File: src/rtl/img_pkg.sv
// Shared image geometry, dmem packing constants and streamer types.
// The capture FSM uses the same constants, so both sides agree on the memory layout.
package img_pkg;

    localparam int unsigned IMG_W          = 28;
    localparam int unsigned IMG_H          = 28;
    localparam int unsigned PXL_W          = 16;
    localparam int unsigned PXL_PER_WORD   = 16;
    localparam int unsigned WORD_W         = PXL_W * PXL_PER_WORD;
    localparam int unsigned PIXELS_PER_IMG = IMG_W * IMG_H;
    localparam int unsigned WORDS_PER_IMG  = (PIXELS_PER_IMG + PXL_PER_WORD - 1) / PXL_PER_WORD;
    localparam int unsigned DMEM_AW        = 7;
    localparam int unsigned CNT_W          = $clog2(PIXELS_PER_IMG);
    localparam int unsigned COORD_W        = $clog2(IMG_W > IMG_H ? IMG_W : IMG_H);
    localparam int unsigned RDIDX_W        = $clog2(WORDS_PER_IMG + 1);
    localparam int unsigned LANE_W         = $clog2(PXL_PER_WORD);

    typedef enum logic [1:0] {
        IDLE   = 2'd0,
        FETCH  = 2'd1,
        STREAM = 2'd2,
        DONE   = 2'd3
    } streamer_state_t;

    // One pixel beat on the output stream.
    typedef struct packed {
        logic [PXL_W-1:0] data;
        logic             sof;
        logic             eof;
        logic             sol;
        logic             eol;
    } pxl_beat_t;

endpackage

File: src/rtl/img_word_buf2.sv
// Two-entry ping-pong FIFO of dmem words feeding the pixel lane selector.
// A push and a pop on an empty buffer is a pass-through: the word is consumed directly.
module img_word_buf2
    import img_pkg::*;
(
    input  logic              pxlclk,
    input  logic              rst_n,
    input  logic              iPush,
    input  logic              iPop,
    input  logic              iFlush,
    input  logic [WORD_W-1:0] iData,
    output logic [WORD_W-1:0] oHead_c,
    output logic              oFull_c,
    output logic              oEmpty_c,
    output logic [1:0]        oCount
);

    logic [WORD_W-1:0] mem [2];
    logic              wrPtr;
    logic              rdPtr;
    logic              passThru_c;
    logic              doPush_c;
    logic              doPop_c;

    assign oEmpty_c   = (oCount == 2'd0);
    assign oFull_c    = (oCount == 2'd2);
    assign oHead_c    = mem[rdPtr];
    assign passThru_c = iPush && iPop && oEmpty_c;
    assign doPush_c   = iPush && (!oFull_c || iPop) && !passThru_c;
    assign doPop_c    = iPop && !oEmpty_c;

    always_ff @(posedge pxlclk or negedge rst_n) begin
        if (!rst_n) begin
            wrPtr  <= 1'b0;
            rdPtr  <= 1'b0;
            oCount <= 2'd0;
        end else if (iFlush) begin
            wrPtr  <= 1'b0;
            rdPtr  <= 1'b0;
            oCount <= 2'd0;
        end else begin
            if (doPush_c) wrPtr <= ~wrPtr;
            if (doPop_c)  rdPtr <= ~rdPtr;
            oCount <= oCount + 2'(doPush_c) - 2'(doPop_c);
        end
    end

    // Word storage carries no reset; occupancy alone decides what is valid.
    always_ff @(posedge pxlclk) begin
        if (doPush_c && !iFlush) mem[wrPtr] <= iData;
    end

endmodule

File: src/rtl/img_dmem_streamer.sv
// Reads a 28x28 image out of dmem (16 pixels per 256-bit word) and emits it as a
// raster-order valid/ready pixel stream with frame and line markers.
module img_dmem_streamer
    import img_pkg::*;
#(
    parameter logic [DMEM_AW-1:0] BASE_ADDR = '0
) (
    input  logic               pxlclk,
    input  logic               rst_n,
    input  logic               iStart,
    input  logic               iAbort,
    output logic               oDmem_rden,
    output logic [DMEM_AW-1:0] oDmem_addr,
    input  logic [WORD_W-1:0]  iDmem_data,
    output logic [PXL_W-1:0]   oPxl_data,
    output logic               oPxl_valid,
    input  logic               iPxl_ready,
    output logic               oPxl_sof,
    output logic               oPxl_eof,
    output logic               oPxl_sol,
    output logic               oPxl_eol,
    output logic               oBusy,
    output logic               oDone
);

    streamer_state_t state;
    logic [RDIDX_W-1:0] rdIdx;
    logic [CNT_W-1:0]   pxlCnt;
    logic [COORD_W-1:0] col;
    logic [COORD_W-1:0] row;
    logic               datValid;

    logic [WORD_W-1:0]  bufHead_c;
    logic               bufFull_c;
    logic               bufEmpty_c;
    logic [1:0]         bufCount;

    logic               active_c;
    logic               handshake_c;
    logic               srcAvail_c;
    logic [WORD_W-1:0]  srcWord_c;
    logic [PXL_PER_WORD-1:0][PXL_W-1:0] srcLanes_c;
    logic [LANE_W-1:0]  lane_c;
    logic               loadPxl_c;
    logic               popWord_c;
    logic               pushWord_c;
    logic               flushBuf_c;
    logic [2:0]         inFlight_c;
    logic               issueRd_c;
    pxl_beat_t          nextBeat_c;

    assign active_c    = (state == FETCH) || (state == STREAM);
    assign handshake_c = oPxl_valid && iPxl_ready;
    assign flushBuf_c  = iAbort && (state != IDLE);

    // A word arriving into an empty buffer is bypassed straight to the output register.
    assign srcAvail_c  = !bufEmpty_c || datValid;
    assign srcWord_c   = bufEmpty_c ? iDmem_data : bufHead_c;
    assign srcLanes_c  = srcWord_c;
    assign lane_c      = pxlCnt[LANE_W-1:0];

    assign loadPxl_c   = active_c && !iAbort && srcAvail_c
                      && (pxlCnt < CNT_W'(PIXELS_PER_IMG))
                      && (!oPxl_valid || iPxl_ready);
    assign popWord_c   = loadPxl_c && (lane_c == LANE_W'(PXL_PER_WORD - 1));
    assign pushWord_c  = active_c && !iAbort && datValid && (!bufFull_c || popWord_c);

    // Words held after this edge plus reads still in flight must never exceed two.
    assign inFlight_c  = 3'(bufCount) + 3'(datValid) + 3'(oDmem_rden) - 3'(popWord_c);
    assign issueRd_c   = active_c && !iAbort
                      && (rdIdx < RDIDX_W'(WORDS_PER_IMG))
                      && (inFlight_c < 3'd2);

    assign nextBeat_c.data = srcLanes_c[lane_c];
    assign nextBeat_c.sof  = (pxlCnt == CNT_W'(0));
    assign nextBeat_c.eof  = (pxlCnt == CNT_W'(PIXELS_PER_IMG - 1));
    assign nextBeat_c.sol  = (col == COORD_W'(0));
    assign nextBeat_c.eol  = (col == COORD_W'(IMG_W - 1));

    img_word_buf2 u_wordBuf (
        .pxlclk   (pxlclk),
        .rst_n    (rst_n),
        .iPush    (pushWord_c),
        .iPop     (popWord_c),
        .iFlush   (flushBuf_c),
        .iData    (iDmem_data),
        .oHead_c  (bufHead_c),
        .oFull_c  (bufFull_c),
        .oEmpty_c (bufEmpty_c),
        .oCount   (bufCount)
    );

    always_ff @(posedge pxlclk or negedge rst_n) begin
        if (!rst_n) begin
            state      <= IDLE;
            oBusy      <= 1'b0;
            oDone      <= 1'b0;
            oDmem_rden <= 1'b0;
            oDmem_addr <= BASE_ADDR;
            datValid   <= 1'b0;
            rdIdx      <= '0;
            pxlCnt     <= '0;
            col        <= '0;
            row        <= '0;
            oPxl_valid <= 1'b0;
            oPxl_data  <= '0;
            oPxl_sof   <= 1'b0;
            oPxl_eof   <= 1'b0;
            oPxl_sol   <= 1'b0;
            oPxl_eol   <= 1'b0;
        end else begin
            oDone <= 1'b0;
            unique case (state)
                IDLE: begin
                    oDmem_rden <= 1'b0;
                    datValid   <= 1'b0;
                    if (iStart && !iAbort) begin
                        state      <= FETCH;
                        oBusy      <= 1'b1;
                        oDmem_rden <= 1'b1;
                        oDmem_addr <= BASE_ADDR;
                        rdIdx      <= RDIDX_W'(1);
                        pxlCnt     <= '0;
                        col        <= '0;
                        row        <= '0;
                    end
                end

                FETCH, STREAM: begin
                    if (iAbort) begin
                        // Drop everything, including the read whose data is still on its way.
                        state      <= IDLE;
                        oBusy      <= 1'b0;
                        oDmem_rden <= 1'b0;
                        oDmem_addr <= BASE_ADDR;
                        datValid   <= 1'b0;
                        rdIdx      <= '0;
                        pxlCnt     <= '0;
                        col        <= '0;
                        row        <= '0;
                        oPxl_valid <= 1'b0;
                    end else begin
                        datValid   <= oDmem_rden;
                        oDmem_rden <= issueRd_c;
                        if (issueRd_c) begin
                            oDmem_addr <= BASE_ADDR + DMEM_AW'(rdIdx);
                            rdIdx      <= rdIdx + RDIDX_W'(1);
                        end
                        if ((state == FETCH) && datValid) state <= STREAM;

                        if (loadPxl_c) begin
                            oPxl_valid <= 1'b1;
                            oPxl_data  <= nextBeat_c.data;
                            oPxl_sof   <= nextBeat_c.sof;
                            oPxl_eof   <= nextBeat_c.eof;
                            oPxl_sol   <= nextBeat_c.sol;
                            oPxl_eol   <= nextBeat_c.eol;
                            pxlCnt     <= pxlCnt + CNT_W'(1);
                            if (col == COORD_W'(IMG_W - 1)) begin
                                col <= '0;
                                row <= (row == COORD_W'(IMG_H - 1)) ? '0 : row + COORD_W'(1);
                            end else begin
                                col <= col + COORD_W'(1);
                            end
                        end else if (handshake_c) begin
                            oPxl_valid <= 1'b0;
                        end

                        if (handshake_c && oPxl_eof) begin
                            state <= DONE;
                            oDone <= 1'b1;
                            oBusy <= 1'b0;
                        end
                    end
                end

                DONE: begin
                    state      <= IDLE;
                    oDmem_rden <= 1'b0;
                    datValid   <= 1'b0;
                    oPxl_valid <= 1'b0;
                end

                default: state <= IDLE;
            endcase
        end
    end

endmodule
File: config.mk
export PLATFORM = asap7
export DESIGN_NAME = img_dmem_streamer
export DESIGN_NICKNAME = d
export VERILOG_FILES = /design/src/rtl/img_pkg.sv /design/src/rtl/img_word_buf2.sv /design/src/rtl/img_dmem_streamer.sv
export SDC_FILE = /design/constraint.sdc
export NUM_CORES = 1
export LEC_CHECK = 0
export ABC_AREA = 1
export BUFFER_PORTS_ARGS = -buffer_cell BUFx4_ASAP7_75t_R
export CAP_MARGIN = 20
export CORE_MARGIN = 1.2
export CORE_UTILIZATION = 40
export CORNER = WC
export DETAILED_ROUTE_END_ITERATION = 12
export SYNTH_ARGS = -nofsm -noshare
export SYNTH_HDL_FRONTEND = slang
export SYNTH_SLANG_ARGS = --single-unit
File: constraint.sdc
# times in ps, capacitances in fF
create_clock -name pxlclk -period 580 [get_ports pxlclk]
set_clock_uncertainty 10 [all_clocks]
set_input_delay 58 -clock pxlclk [delete_from_list [all_inputs] [get_ports pxlclk]]
set_output_delay 58 -clock pxlclk [all_outputs]
set_load 2 [all_outputs]
Yosys cells after proc, flatten, opt, wreduce, memory -nomap -nowiden

Memory sizes are Yosys's and may differ from the RTL's.
Index checks and enable logic that the tools add are counted.

Reductions and logical operators: 47
Equal/unequal tests: 13
Magnitude comparators: 4
Add/subtract/negate cells: 8
Multiplexer cells: 48
Bitwise operators: 3

Operators with widths:

| kind                                          | count |
|---|---|
| 2-to-1 mux 256 bit                            | 1 |
| binary-select mux 16 bit (select 4 bit)       | 1 |
| 2-to-1 mux 10 bit                             | 3 |
| 2-to-1 mux 7 bit                              | 3 |
| logical AND 1 bit                             | 20 |
| 2-to-1 mux 5 bit                              | 4 |
| case mux 10 bit (2 select lines)              | 1 |
| 2-to-1 mux 1 bit                              | 18 |
| 2-to-1 mux 6 bit                              | 3 |
| 2-to-1 mux 16 bit                             | 1 |
| case mux 7 bit (2 select lines)               | 1 |
| case mux 6 bit (2 select lines)               | 1 |
| AND reduction 3 bit                           | 4 |
| adder 10 x 1 -> 10 bit, second input constant | 1 |
| == test 10 bit, second input constant         | 1 |
| zero test 10 bit                              | 1 |
| < comparator 10 bit, second input constant    | 1 |
| 2-to-1 mux 2 bit                              | 5 |
| case mux 5 bit (2 select lines)               | 1 |
| nonzero test 2 bit                            | 5 |
| != test 3 bit, second input constant          | 3 |
| != test 4 bit, second input constant          | 2 |
| adder 6 x 1 -> 6 bit, second input constant   | 1 |
| == test 2 bit, second input constant          | 3 |
| other kinds (23)                              | 38 |

Input port bits: 261
Memories kept: 1
Bits in writable memories: 512
Word-level logic and storage cells: 142
Output and inout bits: 31
Flip-flop bits (word level): 59

Memory list:

| memory        | depth | bits a word | rd ports | clocked after Yosys merged registers in | wr ports | RTL line            | source |
|---|---|---|---|---|---|---|---|
| u_wordBuf.mem | 2     | 256         | 1        | 0                                       | 1        | img_word_buf2.sv:18 | `logic [WORD_W-1:0] mem [2];` |

Depth between registers and ports, before layout

Gate-level depths: netlist of the first run.

Word-level depth: 16
Gate-level depth with buffers: 13
Mapped depth without buffers: 10

By module

From an unflattened synthesis of the first run, not the netlist that was laid out.

Cells, all modules: 4296
Area, all modules: 537.900 sq um

By module, submodules not included:

| module            | instances | cells an instance | area each (sq um) | sequential area each (sq um) |
|---|---|---|---|---|
| img_word_buf2     | 1         | 3110              | 412.424           | 150.816 |
| img_dmem_streamer | 1         | 1186              | 125.475           | 20.470 |

Worst setup path before layout of the first run

Ideal clock, no wire load.

Kind: reg2reg
Start: register pxlCnt[1]
End: memory u_wordBuf.mem[0][10] in the netlist's numbering
Path buffers: 3
Setup time: 30.0 ps
Period minus slack after synthesis: 542.8 ps
Path slack: 37.2 ps
Cell stages (with the launch flop): 12
Data arrival time: 502.9 ps
Required time: 540.0 ps
Path through: DFFASRHQNx1 > NOR2x1 > AND2x4 > INVx1 > NOR2x1 > NOR2x1 > OAI21x1 > BUFx6f > BUFx6f > BUFx2 > OAI21x1 > OAI21x1

Cells in the longest elaborated chain, start to end: 13
Elaborated cells between the ends (all ways): 15
Those cells by class: order compare (1); eq/ne (1); mux (2); reduce/logical (11)

RTL lines:

| element                                    | RTL line                                     | source |
|---|---|---|
| from (decl)                                | img_dmem_streamer.sv:28                      | `logic [CNT_W-1:0] pxlCnt;` |
| from (signal assigned)                     | img_dmem_streamer.sv:158                     | `pxlCnt <= pxlCnt + CNT_W'(1);` |
| < comparator 10 bit                        | img_dmem_streamer.sv:63                      | `&& (pxlCnt < CNT_W'(PIXELS_PER_IMG))` |
| logical AND 1 bit                          | img_dmem_streamer.sv:63                      |  |
| logical AND 1 bit                          | img_dmem_streamer.sv:64                      | `&& (!oPxl_valid \|\| iPxl_ready);` |
| logical AND 1 bit (*)                      | img_dmem_streamer.sv:65                      | `assign popWord_c = loadPxl_c && (lane_c == LANE_W'(PXL_PER_WORD - 1));` |
| logical OR 1 bit                           | img_word_buf2.sv:29, img_dmem_streamer.sv:66 |  |
| logical AND 1 bit                          | img_dmem_streamer.sv:66                      | `assign pushWord_c = active_c && !iAbort && datValid && (!bufFull_c \|\| popWord_c);` |
| logical AND 1 bit (2 in a row)             | img_word_buf2.sv:28                          | `assign passThru_c = iPush && iPop && oEmpty_c;` |
| zero test 1 bit                            | img_word_buf2.sv:29                          | `assign doPush_c = iPush && (!oFull_c \|\| iPop) && !passThru_c;` |
| logical AND 1 bit (*)                      | img_word_buf2.sv:29                          |  |
| logical AND 1 bit (*)                      | img_word_buf2.sv:50                          | `if (doPush_c && !iFlush) mem[wrPtr] <= iData;` |
| 2-to-1 mux 1 bit (*)                       | img_word_buf2.sv:50                          |  |
| 2-to-1 mux 1 bit (not written as such) (*) | img_word_buf2.sv:50                          |  |
| to (decl)                                  | img_word_buf2.sv:18                          |  |

Every way passes the cells marked *; elsewhere a longest branch is shown, timed or not.

Final worst setup path of the first run

Start: register state[1]
End: memory u_wordBuf.mem[0][251] in the netlist's numbering

Cells in the longest elaborated chain, start to end: 16
Elaborated cells between the ends (all ways): 22
Those cells by class: eq/ne (2); mux (2); reduce/logical (18)

RTL lines:

| element                                                        | RTL line                                         | source |
|---|---|---|
| from (decl)                                                    | img_dmem_streamer.sv:26                          | `streamer_state_t state;` |
| from (signal assigned)                                         | img_dmem_streamer.sv:95                          | `state <= IDLE;` |
| from (signal assigned)                                         | img_dmem_streamer.sv:118                         | `state <= FETCH;` |
| from (signal assigned)                                         | img_dmem_streamer.sv:132                         | `state <= IDLE;` |
| == test 2 x 1 -> 1 bit / == test 2 bit (equally long branches) | img_dmem_streamer.sv:52                          | `assign active_c = (state == FETCH) \|\| (state == STREAM);` |
| logical OR 1 bit                                               | img_dmem_streamer.sv:52                          |  |
| logical AND 1 bit                                              | img_dmem_streamer.sv:62, img_dmem_streamer.sv:66 |  |
| logical AND 1 bit                                              | img_dmem_streamer.sv:62                          | `assign loadPxl_c = active_c && !iAbort && srcAvail_c` |
| logical AND 1 bit                                              | img_dmem_streamer.sv:63                          |  |
| logical AND 1 bit                                              | img_dmem_streamer.sv:64                          |  |
| logical AND 1 bit                                              | img_dmem_streamer.sv:65                          |  |
| logical OR 1 bit                                               | img_word_buf2.sv:29, img_dmem_streamer.sv:66     |  |
| logical AND 1 bit                                              | img_dmem_streamer.sv:66                          |  |
| logical AND 1 bit (2 in a row)                                 | img_word_buf2.sv:28                              |  |
| zero test 1 bit                                                | img_word_buf2.sv:29                              |  |
| logical AND 1 bit                                              | img_word_buf2.sv:29                              |  |
| logical AND 1 bit (*)                                          | img_word_buf2.sv:50                              |  |
| 2-to-1 mux 1 bit (*)                                           | img_word_buf2.sv:50                              |  |
| 2-to-1 mux 1 bit (not written as such) (*)                     | img_word_buf2.sv:50                              |  |

Marked as above.

==> impl_metrics.toml, run 1 <==
[min_path]
worstHoldPathType = "in -> reg"
worstHoldStart = "iDmem_data[153]"
min_path_cells = 5
whs_endpoint = "u_wordBuf.mem[1][153]"

[placement]
gp_congestion = 0.5790
port_buffers = 290
dp_hpwl_um = 9790
place_ws_ps = -11.47
placed_cell_area_um2 = 538.5
dp_cells = 4799

[die]
die-area_um2 = 1431
initial_utilization = 0.4044
core_region_area_um2 = 1241
placementRows = 130
die_w_um = 37.83
fp.dieH_um = 37.83
ios = 292

[finish]
syn2layout_area_growth_pct = 18.95
finalNetCount = 5340
mostFrequentLayoutCell = "OAI21x1"
antenna_cells = 0
drive_gt1_frac = 0.2812
fin_cells = 5433
finish.instance_area_um2 = 597.1
final_cell_mix = "OAI21x1 (1,166), INVx1 (834), BUFx2 (640)"
final_util = 0.4810

[setup_path]
r2r-end = "u_wordBuf.mem[0][251]"
startpoint_type = "flip-flop"
cpLargestDelayFamily = "buffers and inverters"
path_max_fanout = 16
end_kind = "flip-flop"
path_buf_inv = 5
crit_chain = "XNOR2x2, NOR2x2, BUFx2, AND2x2, OAI21x1, BUFx6f, INVx2, NAND2x2, BUFx10, BUFx6f, OAI21x1"
cp_slowest_cell = "DFFASRHQNx1"
critical_path_required_ps = 681
crit_arrival_ps = 672
cp.depth = 11
cp_slowest_stage_delay_ps = 94
ff2ff_path_depth = 11
ff2ff_setup_slack_ps = 9
r2r_start = "state[1]"
path_class = "reg -> reg"

[logic_synthesis]
synthSimpleGateAreaFrac = 0.09497
avgSynthCellArea_um2 = 0.1177
ys_types = 40
synth_comb_area_leader = "compound AO/OA/AOI/OAI gates"
ys_warn_count = 1
ys_seq_elements = 570
synth.cell_area_um2 = 502.0
synth_compound_area_frac = 0.4350
synth_adder_area_share = 0
synth_xor_area_frac = 0.0006390
syn_inst = 4265
seq_area_frac_synth = 0.3412

[global_route]
grt_first_pass_wirelength_um = 21300
grt.total_usage = 0.1193
grt_overflow = 0
grt_pass1_vias = 35517
grt_max_degree = 64

[sta]
layout_min_cycle_time_ps = 571.0
finalCritPeriodShare = 0.9846
relSlewSlack = 0.1258
hold_violations = 0
final.setup.worst_slack_ps = 8.960
fin_setup_tns_ps = 0
worst_pin_slew_ps = 279.7
fmax_ghz = 1.751
setup_viol = 0
slew_viol_final = 0

[routing]
post-route-drc-count = 0
first_pass_iters = 5
totalWireLength_um = 14520
postRouteAntennaNets = 0
post_drt_wl_per_cell_um = 2.672
route.vias.total = 40620
drt_iter0_drc = 563
viasPerCell = 7.477

[clocking]
clk_pin_slew_worst_paths_ps = 25
cts_buffers = 36
root_buffer = "BUFx8"
cts_tree = "built"
clockBufferDepth = 3
numClockSinks = 570
h-tree-depth = 2
clk-insertion-delay-late_ps = 143

[pwr]
power_density_nw_per_um2 = 8724
cellLeakagePower_nw = 7624
ir_drop_v = 0.002880

[flow_run]
max_cap_violations = 0

[status]
outcome = "completed"
## state kept, by name, indices dropped and copies added, names as in the netlist, 2 cells and up
register          flops
u_wordBuf.oCount      2
col                   5
oDmem_addr            6
rdIdx                 6
oPxl_data            16
u_wordBuf.mem       512
state                 2
pxlCnt               10
## per-layer routing
| layer | wire length [um] | vias up | GRT usage | part of all wire |
|---|---|---|---|---|
| M7 | 0 | - | 0 | 0 |
| M6 | 0 | 0 | 0 | 0 |
| M5 | 333 | 0 | 0.01959 | 0.023 |
| M2 | 5622 | 22663 | 0.2917 | 0.39 |
| M4 | 1509 | 265 | 0.02644 | 0.10 |
| M1 | - | 15328 | - | - |
| M3 | 7052 | 2364 | 0.2415 | 0.49 |
## cells in the mapped netlist (all sizes together)
| cell | count | area share |
|---|---|---|
| AO22 | 2 | 0.00052 |
| AOI22 | 6 | 0.0017 |
| DFFASRHQN | 58 | 0.044 |
| DFFHQN | 512 | 0.30 |
| OR2 | 1 | 0.00017 |
| AO32 | 13 | 0.0030 |
| NAND3 | 11 | 0.0038 |
| OA21 | 190 | 0.039 |
| OA211 | 18 | 0.0042 |
| AO21 | 393 | 0.068 |
| AO221 | 3 | 0.00087 |
| NOR3 | 6 | 0.0019 |
| NAND2 | 209 | 0.037 |
| TIEHI | 1 | 0.000087 |
| OR3 | 21 | 0.0037 |
| XNOR2 | 1 | 0.00032 |
| AOI211 | 12 | 0.0042 |
| OAI22 | 5 | 0.0015 |
| NOR2 | 174 | 0.031 |
| AOI221 | 2 | 0.00081 |
| AND3 | 15 | 0.0026 |
| AND2 | 81 | 0.014 |
| BUF | 343 | 0.055 |
| OAI21 | 1166 | 0.27 |
| AND4 | 4 | 0.00081 |
| TIELO | 1 | 0.000087 |
| XOR2 | 1 | 0.00032 |
| AND5 | 1 | 0.00023 |
| AOI21 | 173 | 0.040 |
| INV | 842 | 0.073 |
## cell families after synthesis
logic type	after synthesis
flops	570
buf+inv	1185
simple gates	523
xor+xnor	2
other cells	2
compound gates	1983
## worst max path at each step
stage	startpoint	endpoint	slack (ps)
2_1_floorplan	pxlCnt[1]	u_wordBuf.mem[0][10]	37
3_3_place_gp	u_wordBuf.oCount[0]	oPxl_data[0]	-11
3_5_place_dp	u_wordBuf.oCount[0]	oPxl_data[0]	-11
4_1_cts	state[0]	u_wordBuf.mem[1][245]	-4
5_1_grt	pxlCnt[6]	u_wordBuf.mem[1][79]	-0.5
6_report	state[1]	u_wordBuf.mem[0][251]	9
## through the flow
| stage | hold WS (ps) | power (mW) |
|---|---|---|
| 6_report | 8.698 | 5.210 |
| 5_1_grt | 0.04328 | 5.397 |
| 4_1_cts | 0.03896 | 5.207 |
| 3_5_place_dp | 73.55 | 4.425 |
| 3_3_place_gp | 74.25 | 4.407 |
| 2_1_floorplan | 19.75 | 4.004 |
## repair_timing
| action | CTS | global route |
|---|---|---|
| endpoints found under the hold margin | 566 | 0 |
| endpoints found under the setup margin | 306 | 457 |
| pin swaps | 1 | 4 |
| setup buffers | 3 | 12 |
| hold buffers | 551 | 0 |
| gates cloned | 0 | 3 |
## worst reg2reg max path: stages (launching register included)
cell and delay, ps:
DFFASRHQNx1 94, XNOR2x2 68, NOR2x2 31, BUFx2 48, AND2x2 42, OAI21x1 20, BUFx6f 33, INVx2 26
NAND2x2 25, BUFx10 54, BUFx6f 67, OAI21x1 22
## power breakdown
part / switching (mW) / internal, mW
combinational: 1.58 / 1.08
sequential: 0.164 / 1.62
clock: 0.351 / 0.406
total: 2.09 / 3.11
## area by class of cell
type,instances,area [um2]
Inverter,842,37.09
Clock inverter,7,0.9331
Tie cell,59,2.581
Sequential cell,570,171.3
Multi-Input combinational cell,2508,266.4
Clock buffer,59,14.36
Tap cell,326,9.506
Timing Repair Buffer,1062,94.95
Fill cell,6560,644.3
Note: power is estimated with default switching activity, not from simulation.
==> run 2: changes to the inputs <==
==> constraint.sdc (replaced) <==
# times in ps, capacitances in fF
create_clock -name pxlclk -period 730 [get_ports pxlclk]
set_clock_uncertainty 10 [all_clocks]
set_input_delay 73 -clock pxlclk [delete_from_list [all_inputs] [get_ports pxlclk]]
set_output_delay 73 -clock pxlclk [all_outputs]
set_load 2 [all_outputs]
==> run 2 against run 1 <==
Via count decreased by 2.4%. Sequential share of layout area increased by 0.84 points. Critical path type unchanged. Combinational power decreased by 22%. Core utilization decreased by 1.4 points.
==> impl_metrics.toml, run 2 (synthesis results as in run 1) <==
[status]
outcome = "completed"

[setup_path]
crit_top_cell = "OAI21x1"
r2r_start = "u_wordBuf.rdPtr"
cp_slowest_stage_delay_ps = 147
end_kind = "flip-flop"
startpoint_type = "flip-flop"
critical_path_required_ps = 823
ff2ff_path_depth = 9
worstSetupEndpoint = "oPxl_data[12]"
ff2ff_setup_slack_ps = 47
startpoint = "u_wordBuf.rdPtr"
cp_slowest_cell = "DFFASRHQNx1"
path_class = "reg -> reg"
path_max_fanout = 44
crit_chain = "INVx4, BUFx2, OA21x2, OAI21x1, AOI21x1, NOR2x1, OAI21x1, OAI21x1, OAI21x1"
r2r-end = "oPxl_data[12]"
crit_arrival_ps = 776

[die]
ios = 292
die_w_um = 37.83
placementRows = 130
die-area_um2 = 1431
core_region_area_um2 = 1241
fp.dieH_um = 37.83
initial_utilization = 0.4044

[pwr]
switchingPower_mw = 1.656
internal_power_mw = 2.417
cellLeakagePower_nw = 7178
ir_drop_v = 0.002797
power_frac_comb = 0.510
seqPwrFrac = 0.348
swShare = 0.4059
clkPwrFrac = 0.142
power_density_nw_per_um2 = 7032

[global_route]
grt_max_degree = 81
grt_overflow = 0
grt.total_usage = 0.1190
grt_first_pass_wirelength_um = 21200
grt_pass1_vias = 34727

[sta]
fmax_ghz = 1.464
whs_ps = 7.537
hold_violations = 0
rsz0062_at_grt = "false"
layout_min_cycle_time_ps = 682.9
fin_setup_tns_ps = 0
setup_viol = 0
slew_viol_final = 0
worst_pin_slew_ps = 296.5
finalCritPeriodShare = 0.9354
relSlewSlack = 0.07340

[clocking]
h-tree-depth = 2
numClockSinks = 570
cts_buffers = 37
cts-hold-fix-buffers = 499
cts_tree = "built"
clk-insertion-delay-late_ps = 142
postCtsSetupBuffers = 0
root_buffer = "BUFx8"
clk_pin_slew_worst_paths_ps = 24
clockBufferDepth = 3

[finish]
max_flop_register = "u_wordBuf.mem"
mostFrequentLayoutCell = "OAI21x1"
largest_reg_flops = 512
drive_gt1_frac = 0.2588
syn2layout_area_growth_pct = 15.57
finalNetCount = 5187
final_cell_mix = "OAI21x1 (1,166), INVx1 (834), BUFx2 (547)"
top_regs = "u_wordBuf.mem (512), oPxl_data (16), pxlCnt (10)"
antenna_cells = 0

[routing]
post_drt_wl_per_cell_um = 2.732
drt_iter0_drc = 535
route.vias.total = 39650
post-route-drc-count = 0
first_pass_iters = 4
viasPerCell = 7.509
postRouteAntennaNets = 0
totalWireLength_um = 14430

[min_path]
worstHoldPathType = "in -> reg"

[flow_run]
max_cap_violations = 0

[placement]
gp_congestion = 0.5661
port_buffers = 290
dp_hpwl_um = 9407
## run 2: layout make-up
| class | count | area [um2] |
|---|---|---|
| clock inverter | 13 | 1.677 |
| sequential | 570 | 171.3 |
| tap | 326 | 9.506 |
| clock buffer | 54 | 13.21 |
| multi-input combinational | 2508 | 266.4 |
| tie | 59 | 2.581 |
| fill | 6669 | 661.3 |
| timing repair buffer | 908 | 78.43 |
| inverter | 842 | 37.09 |
## run 2: how the worst min path moves through the flow
stage | startpoint | slack (ps) | depth (start not counted) | endpoint
4_1_cts | iDmem_data[116] | 0.0006 | 4 | u_wordBuf.mem[0][116]
2_1_floorplan | rst_n | 35 | 0 | col[0]
5_1_grt | iDmem_data[148] | 0.04 | 4 | u_wordBuf.mem[1][148]
3_3_place_gp | oDmem_addr[5] | 73 | 1 | oDmem_addr[5]
3_5_place_dp | oDmem_addr[5] | 74 | 1 | oDmem_addr[5]
6_report | iDmem_data[13] | 8 | 4 | u_wordBuf.mem[0][13]
## run 2: per-layer routing
metal  track usage  wire length, um  up-vias
M7               0                0        -
M6               0                0        0
M5         0.01967              328        0
M4         0.02594             1393      250
M3          0.2388             6960     2159
M2          0.2939             5745    22219
M1               -                -    15022
## run 2: critical path, delay by kind of cell, from the launching register on
kind / cells / cell delay, ps
AO/OA/AOI/OAI: 6 / 178
buffers and inverters: 2 / 219
flip-flops: 1 / 147
AND/OR/NAND/NOR: 1 / 32
## run 2: through the flow
step           power (mW)  instance area [um2]    util  std cells  worst slack [ps]
2_1_floorplan       3.183                504.5       -       4322             187.2
3_3_place_gp        3.473                528.7  0.4259       4713             91.66
5_1_grt             4.234                580.2  0.4673       5280             27.15
6_report            4.080                580.2  0.4673       5280             47.14
3_5_place_dp        3.489                528.7  0.4259       4713             89.50
4_1_cts             4.087                580.1  0.4672       5279             77.04
## run 2: power by group through the flow
stage	clock network (mW)	registers (mW)	logic [mW]
6_report	0.581	1.42	2.08
3_3_place_gp	0	1.45	2.03
2_1_floorplan	0	1.43	1.75
3_5_place_dp	0	1.45	2.04
5_1_grt	0.609	1.44	2.19
4_1_cts	0.585	1.42	2.08
==> run 3: changes to the inputs <==
--- a/config.mk
+++ b/config.mk
@@ -8,7 +8,6 @@
 export ABC_AREA = 1
 export BUFFER_PORTS_ARGS = -buffer_cell BUFx4_ASAP7_75t_R
 export CAP_MARGIN = 20
-export CORE_MARGIN = 1.2
 export CORE_UTILIZATION = 40
 export CORNER = WC
 export DETAILED_ROUTE_END_ITERATION = 12
==> run 3 against run 2 <==
Hold slack better by 0.61 ps. Sequential share of layout area decreased by 0.078 points. Flip-flop and latch count unchanged. Routed wire length fell by 0.94%. Register-to-register slack got worse by 4 ps. Cell area increased by 0.27%. First-iteration DRC count is 12% lower. Clock power rose by 13%. Critical endpoint is now u_wordBuf.mem[0][224].
==> impl_metrics.toml, run 3 (synthesis results as in run 1) <==
[clocking]
h-tree-depth = 2
clockBufferDepth = 3
clk-insertion-delay-late_ps = 141
postCtsSetupBuffers = 0
root_buffer = "BUFx8"
cts_buffers = 37
cts_tree = "built"
clk_pin_slew_worst_paths_ps = 24
cts-hold-fix-buffers = 481
numClockSinks = 570

[placement]
port_buffers = 290
gp_congestion = 0.5701
placed_cell_area_um2 = 529.4
dp_cells = 4724
dp_hpwl_um = 9433
place_ws_ps = 77.49

[sta]
setup_viol = 0
relSlewSlack = 0.2390
fin_setup_tns_ps = 0
hold_violations = 0
final.setup.worst_slack_ps = 42.82
slew_viol_final = 0
rsz0062_at_grt = "false"
fmax_ghz = 1.455
worst_pin_slew_ps = 243.5
layout_min_cycle_time_ps = 687.2
finalCritPeriodShare = 0.9413

[min_path]
worstHoldStart = "iDmem_data[26]"
whs_endpoint = "u_wordBuf.mem[1][26]"
min_path_cells = 4
worstHoldPathType = "in -> reg"

[setup_path]
r2r_start = "state[1]"
ff2ff_path_depth = 11
cp_slowest_cell = "DFFASRHQNx1"
crit_top_cell = "OAI21x1"
startpoint_type = "flip-flop"
cpLargestDelayFamily = "buffers and inverters"
end_kind = "flip-flop"
path_buf_inv = 3
crit_chain = "XNOR2x2, NOR2x2, INVx2, NOR2x2, NAND2x2, NOR2x1, OAI21x1, BUFx6f, BUFx6f, OAI21x1, OAI21x1"
path_max_fanout = 66
ff2ff_setup_slack_ps = 43
critical_path_required_ps = 829
r2r-end = "u_wordBuf.mem[0][224]"
cp_slowest_stage_delay_ps = 112
path_class = "reg -> reg"
crit_arrival_ps = 786

[flow_run]
max_cap_violations = 0

[pwr]
power_frac_comb = 0.501
ir_drop_v = 0.002451
clkPwrFrac = 0.158
internal_power_mw = 2.491
switchingPower_mw = 1.653
power_density_nw_per_um2 = 7136
seqPwrFrac = 0.342
power_mw = 4.151
cellLeakagePower_nw = 7239
swShare = 0.3981

[finish]
final_cell_mix = "OAI21x1 (1,166), INVx1 (834), BUFx2 (533)"
n_fill_cell = 6638
largest_reg_flops = 512
finalNetCount = 5180
finish.instance_area_um2 = 581.7
mostFrequentLayoutCell = "OAI21x1"
max_flop_register = "u_wordBuf.mem"
drive_gt1_frac = 0.2579
antenna_cells = 0
syn2layout_area_growth_pct = 15.88
fin_cells = 5274
top_regs = "u_wordBuf.mem (512), oPxl_data (16), pxlCnt (10)"

[global_route]
busiest_layer = "M2"
m4_usage = 0.02779
grt_max_degree = 69
use_m3 = 0.2480
grt.total_usage = 0.1211
use_m2 = 0.2952
grt_overflow = 0
grt_first_pass_wirelength_um = 21070
grt_pass1_vias = 35010

[routing]
totalWireLength_um = 14290
wl_m2_um = 5588
route.m3.wl_um = 6949
post-route-drc-count = 0
viasPerCell = 7.530
route.vias.total = 39711
drt_iter0_drc = 473
post_drt_wl_per_cell_um = 2.710
wl_m4_um = 1462
postRouteAntennaNets = 0
first_pass_iters = 4

[status]
outcome = "completed"

[die]
placementRows = 130
initial_utilization = 0.4044
fp.dieH_um = 37.43
core_region_area_um2 = 1241
ios = 292
die-area_um2 = 1401
die_w_um = 37.43
-- run 3: cell types whose count changed in the layout (fill, tap and decap cells not counted), moves of 2 or more --
cell / before / now
BUFx2: 547 / 533
BUFx3: 19 / 26
BUFx10: 4 / 10
BUFx4f: 7 / 2
BUFx24: 0 / 4
BUFx6f: 33 / 29
BUFx16f: 32 / 34
BUFx5: 25 / 27
BUFx8: 5 / 7
-- run 3: how the worst max path moves through the flow --
stage | from | endpoint | depth (start not counted)
2_1_floorplan | pxlCnt[1] | u_wordBuf.mem[0][10] | 11
5_1_grt | state[1] | u_wordBuf.mem[0][222] | 11
3_3_place_gp | state[1] | u_wordBuf.mem[1][37] | 11
3_5_place_dp | state[1] | u_wordBuf.mem[1][39] | 11
4_1_cts | state[1] | u_wordBuf.mem[1][60] | 11
6_report | state[1] | u_wordBuf.mem[0][224] | 11
-- run 3: power by group through the flow --
stage          Sequential, mW  Combinational (mW)  Clock [mW]
2_1_floorplan            1.43                1.75           0
4_1_cts                  1.42                2.08       0.657
6_report                 1.42                2.08       0.654
3_5_place_dp             1.45                2.04           0
5_1_grt                  1.43                2.19       0.680
3_3_place_gp             1.44                2.03           0
-- run 3: per-layer routing --
metal / vias up / share of wire
M7: - / 0
M6: 2 / 0
M5: 4 / 0.020
M4: 265 / 0.10
M3: 2328 / 0.49
M2: 22103 / 0.39
M1: 15009 / -
-- run 3: cell type report --
| class | instances | area, um2 | share of cell area |
|---|---|---|---|
| timing repair buffer | 901 | 77.80 | 0.1337 |
| tie | 59 | 2.581 | 0.004436 |
| multi-input combinational | 2508 | 266.4 | 0.4579 |
| sequential | 570 | 171.3 | 0.2945 |
| inverter | 842 | 37.08 | 0.06374 |
| clock buffer | 61 | 16.46 | 0.02830 |
| clock inverter | 7 | 0.6124 | 0.001053 |
| tap | 326 | 9.506 | 0.01634 |
-- run 3: worst min-delay path, cell delays in order --
cell and delay [ps]:
BUFx2 23, BUFx4 40, INVx1 26, OAI21x1 17
-- run 3: stage by stage --
stage / utilization / hold slack, ps
floorplan: - / 34.75
global placement: 0.4264 / 72.97
CTS: 0.4685 / 0.4261
detailed placement: 0.4264 / 74.44
finish: 0.4686 / 8.149
global route: 0.4686 / 0.6655
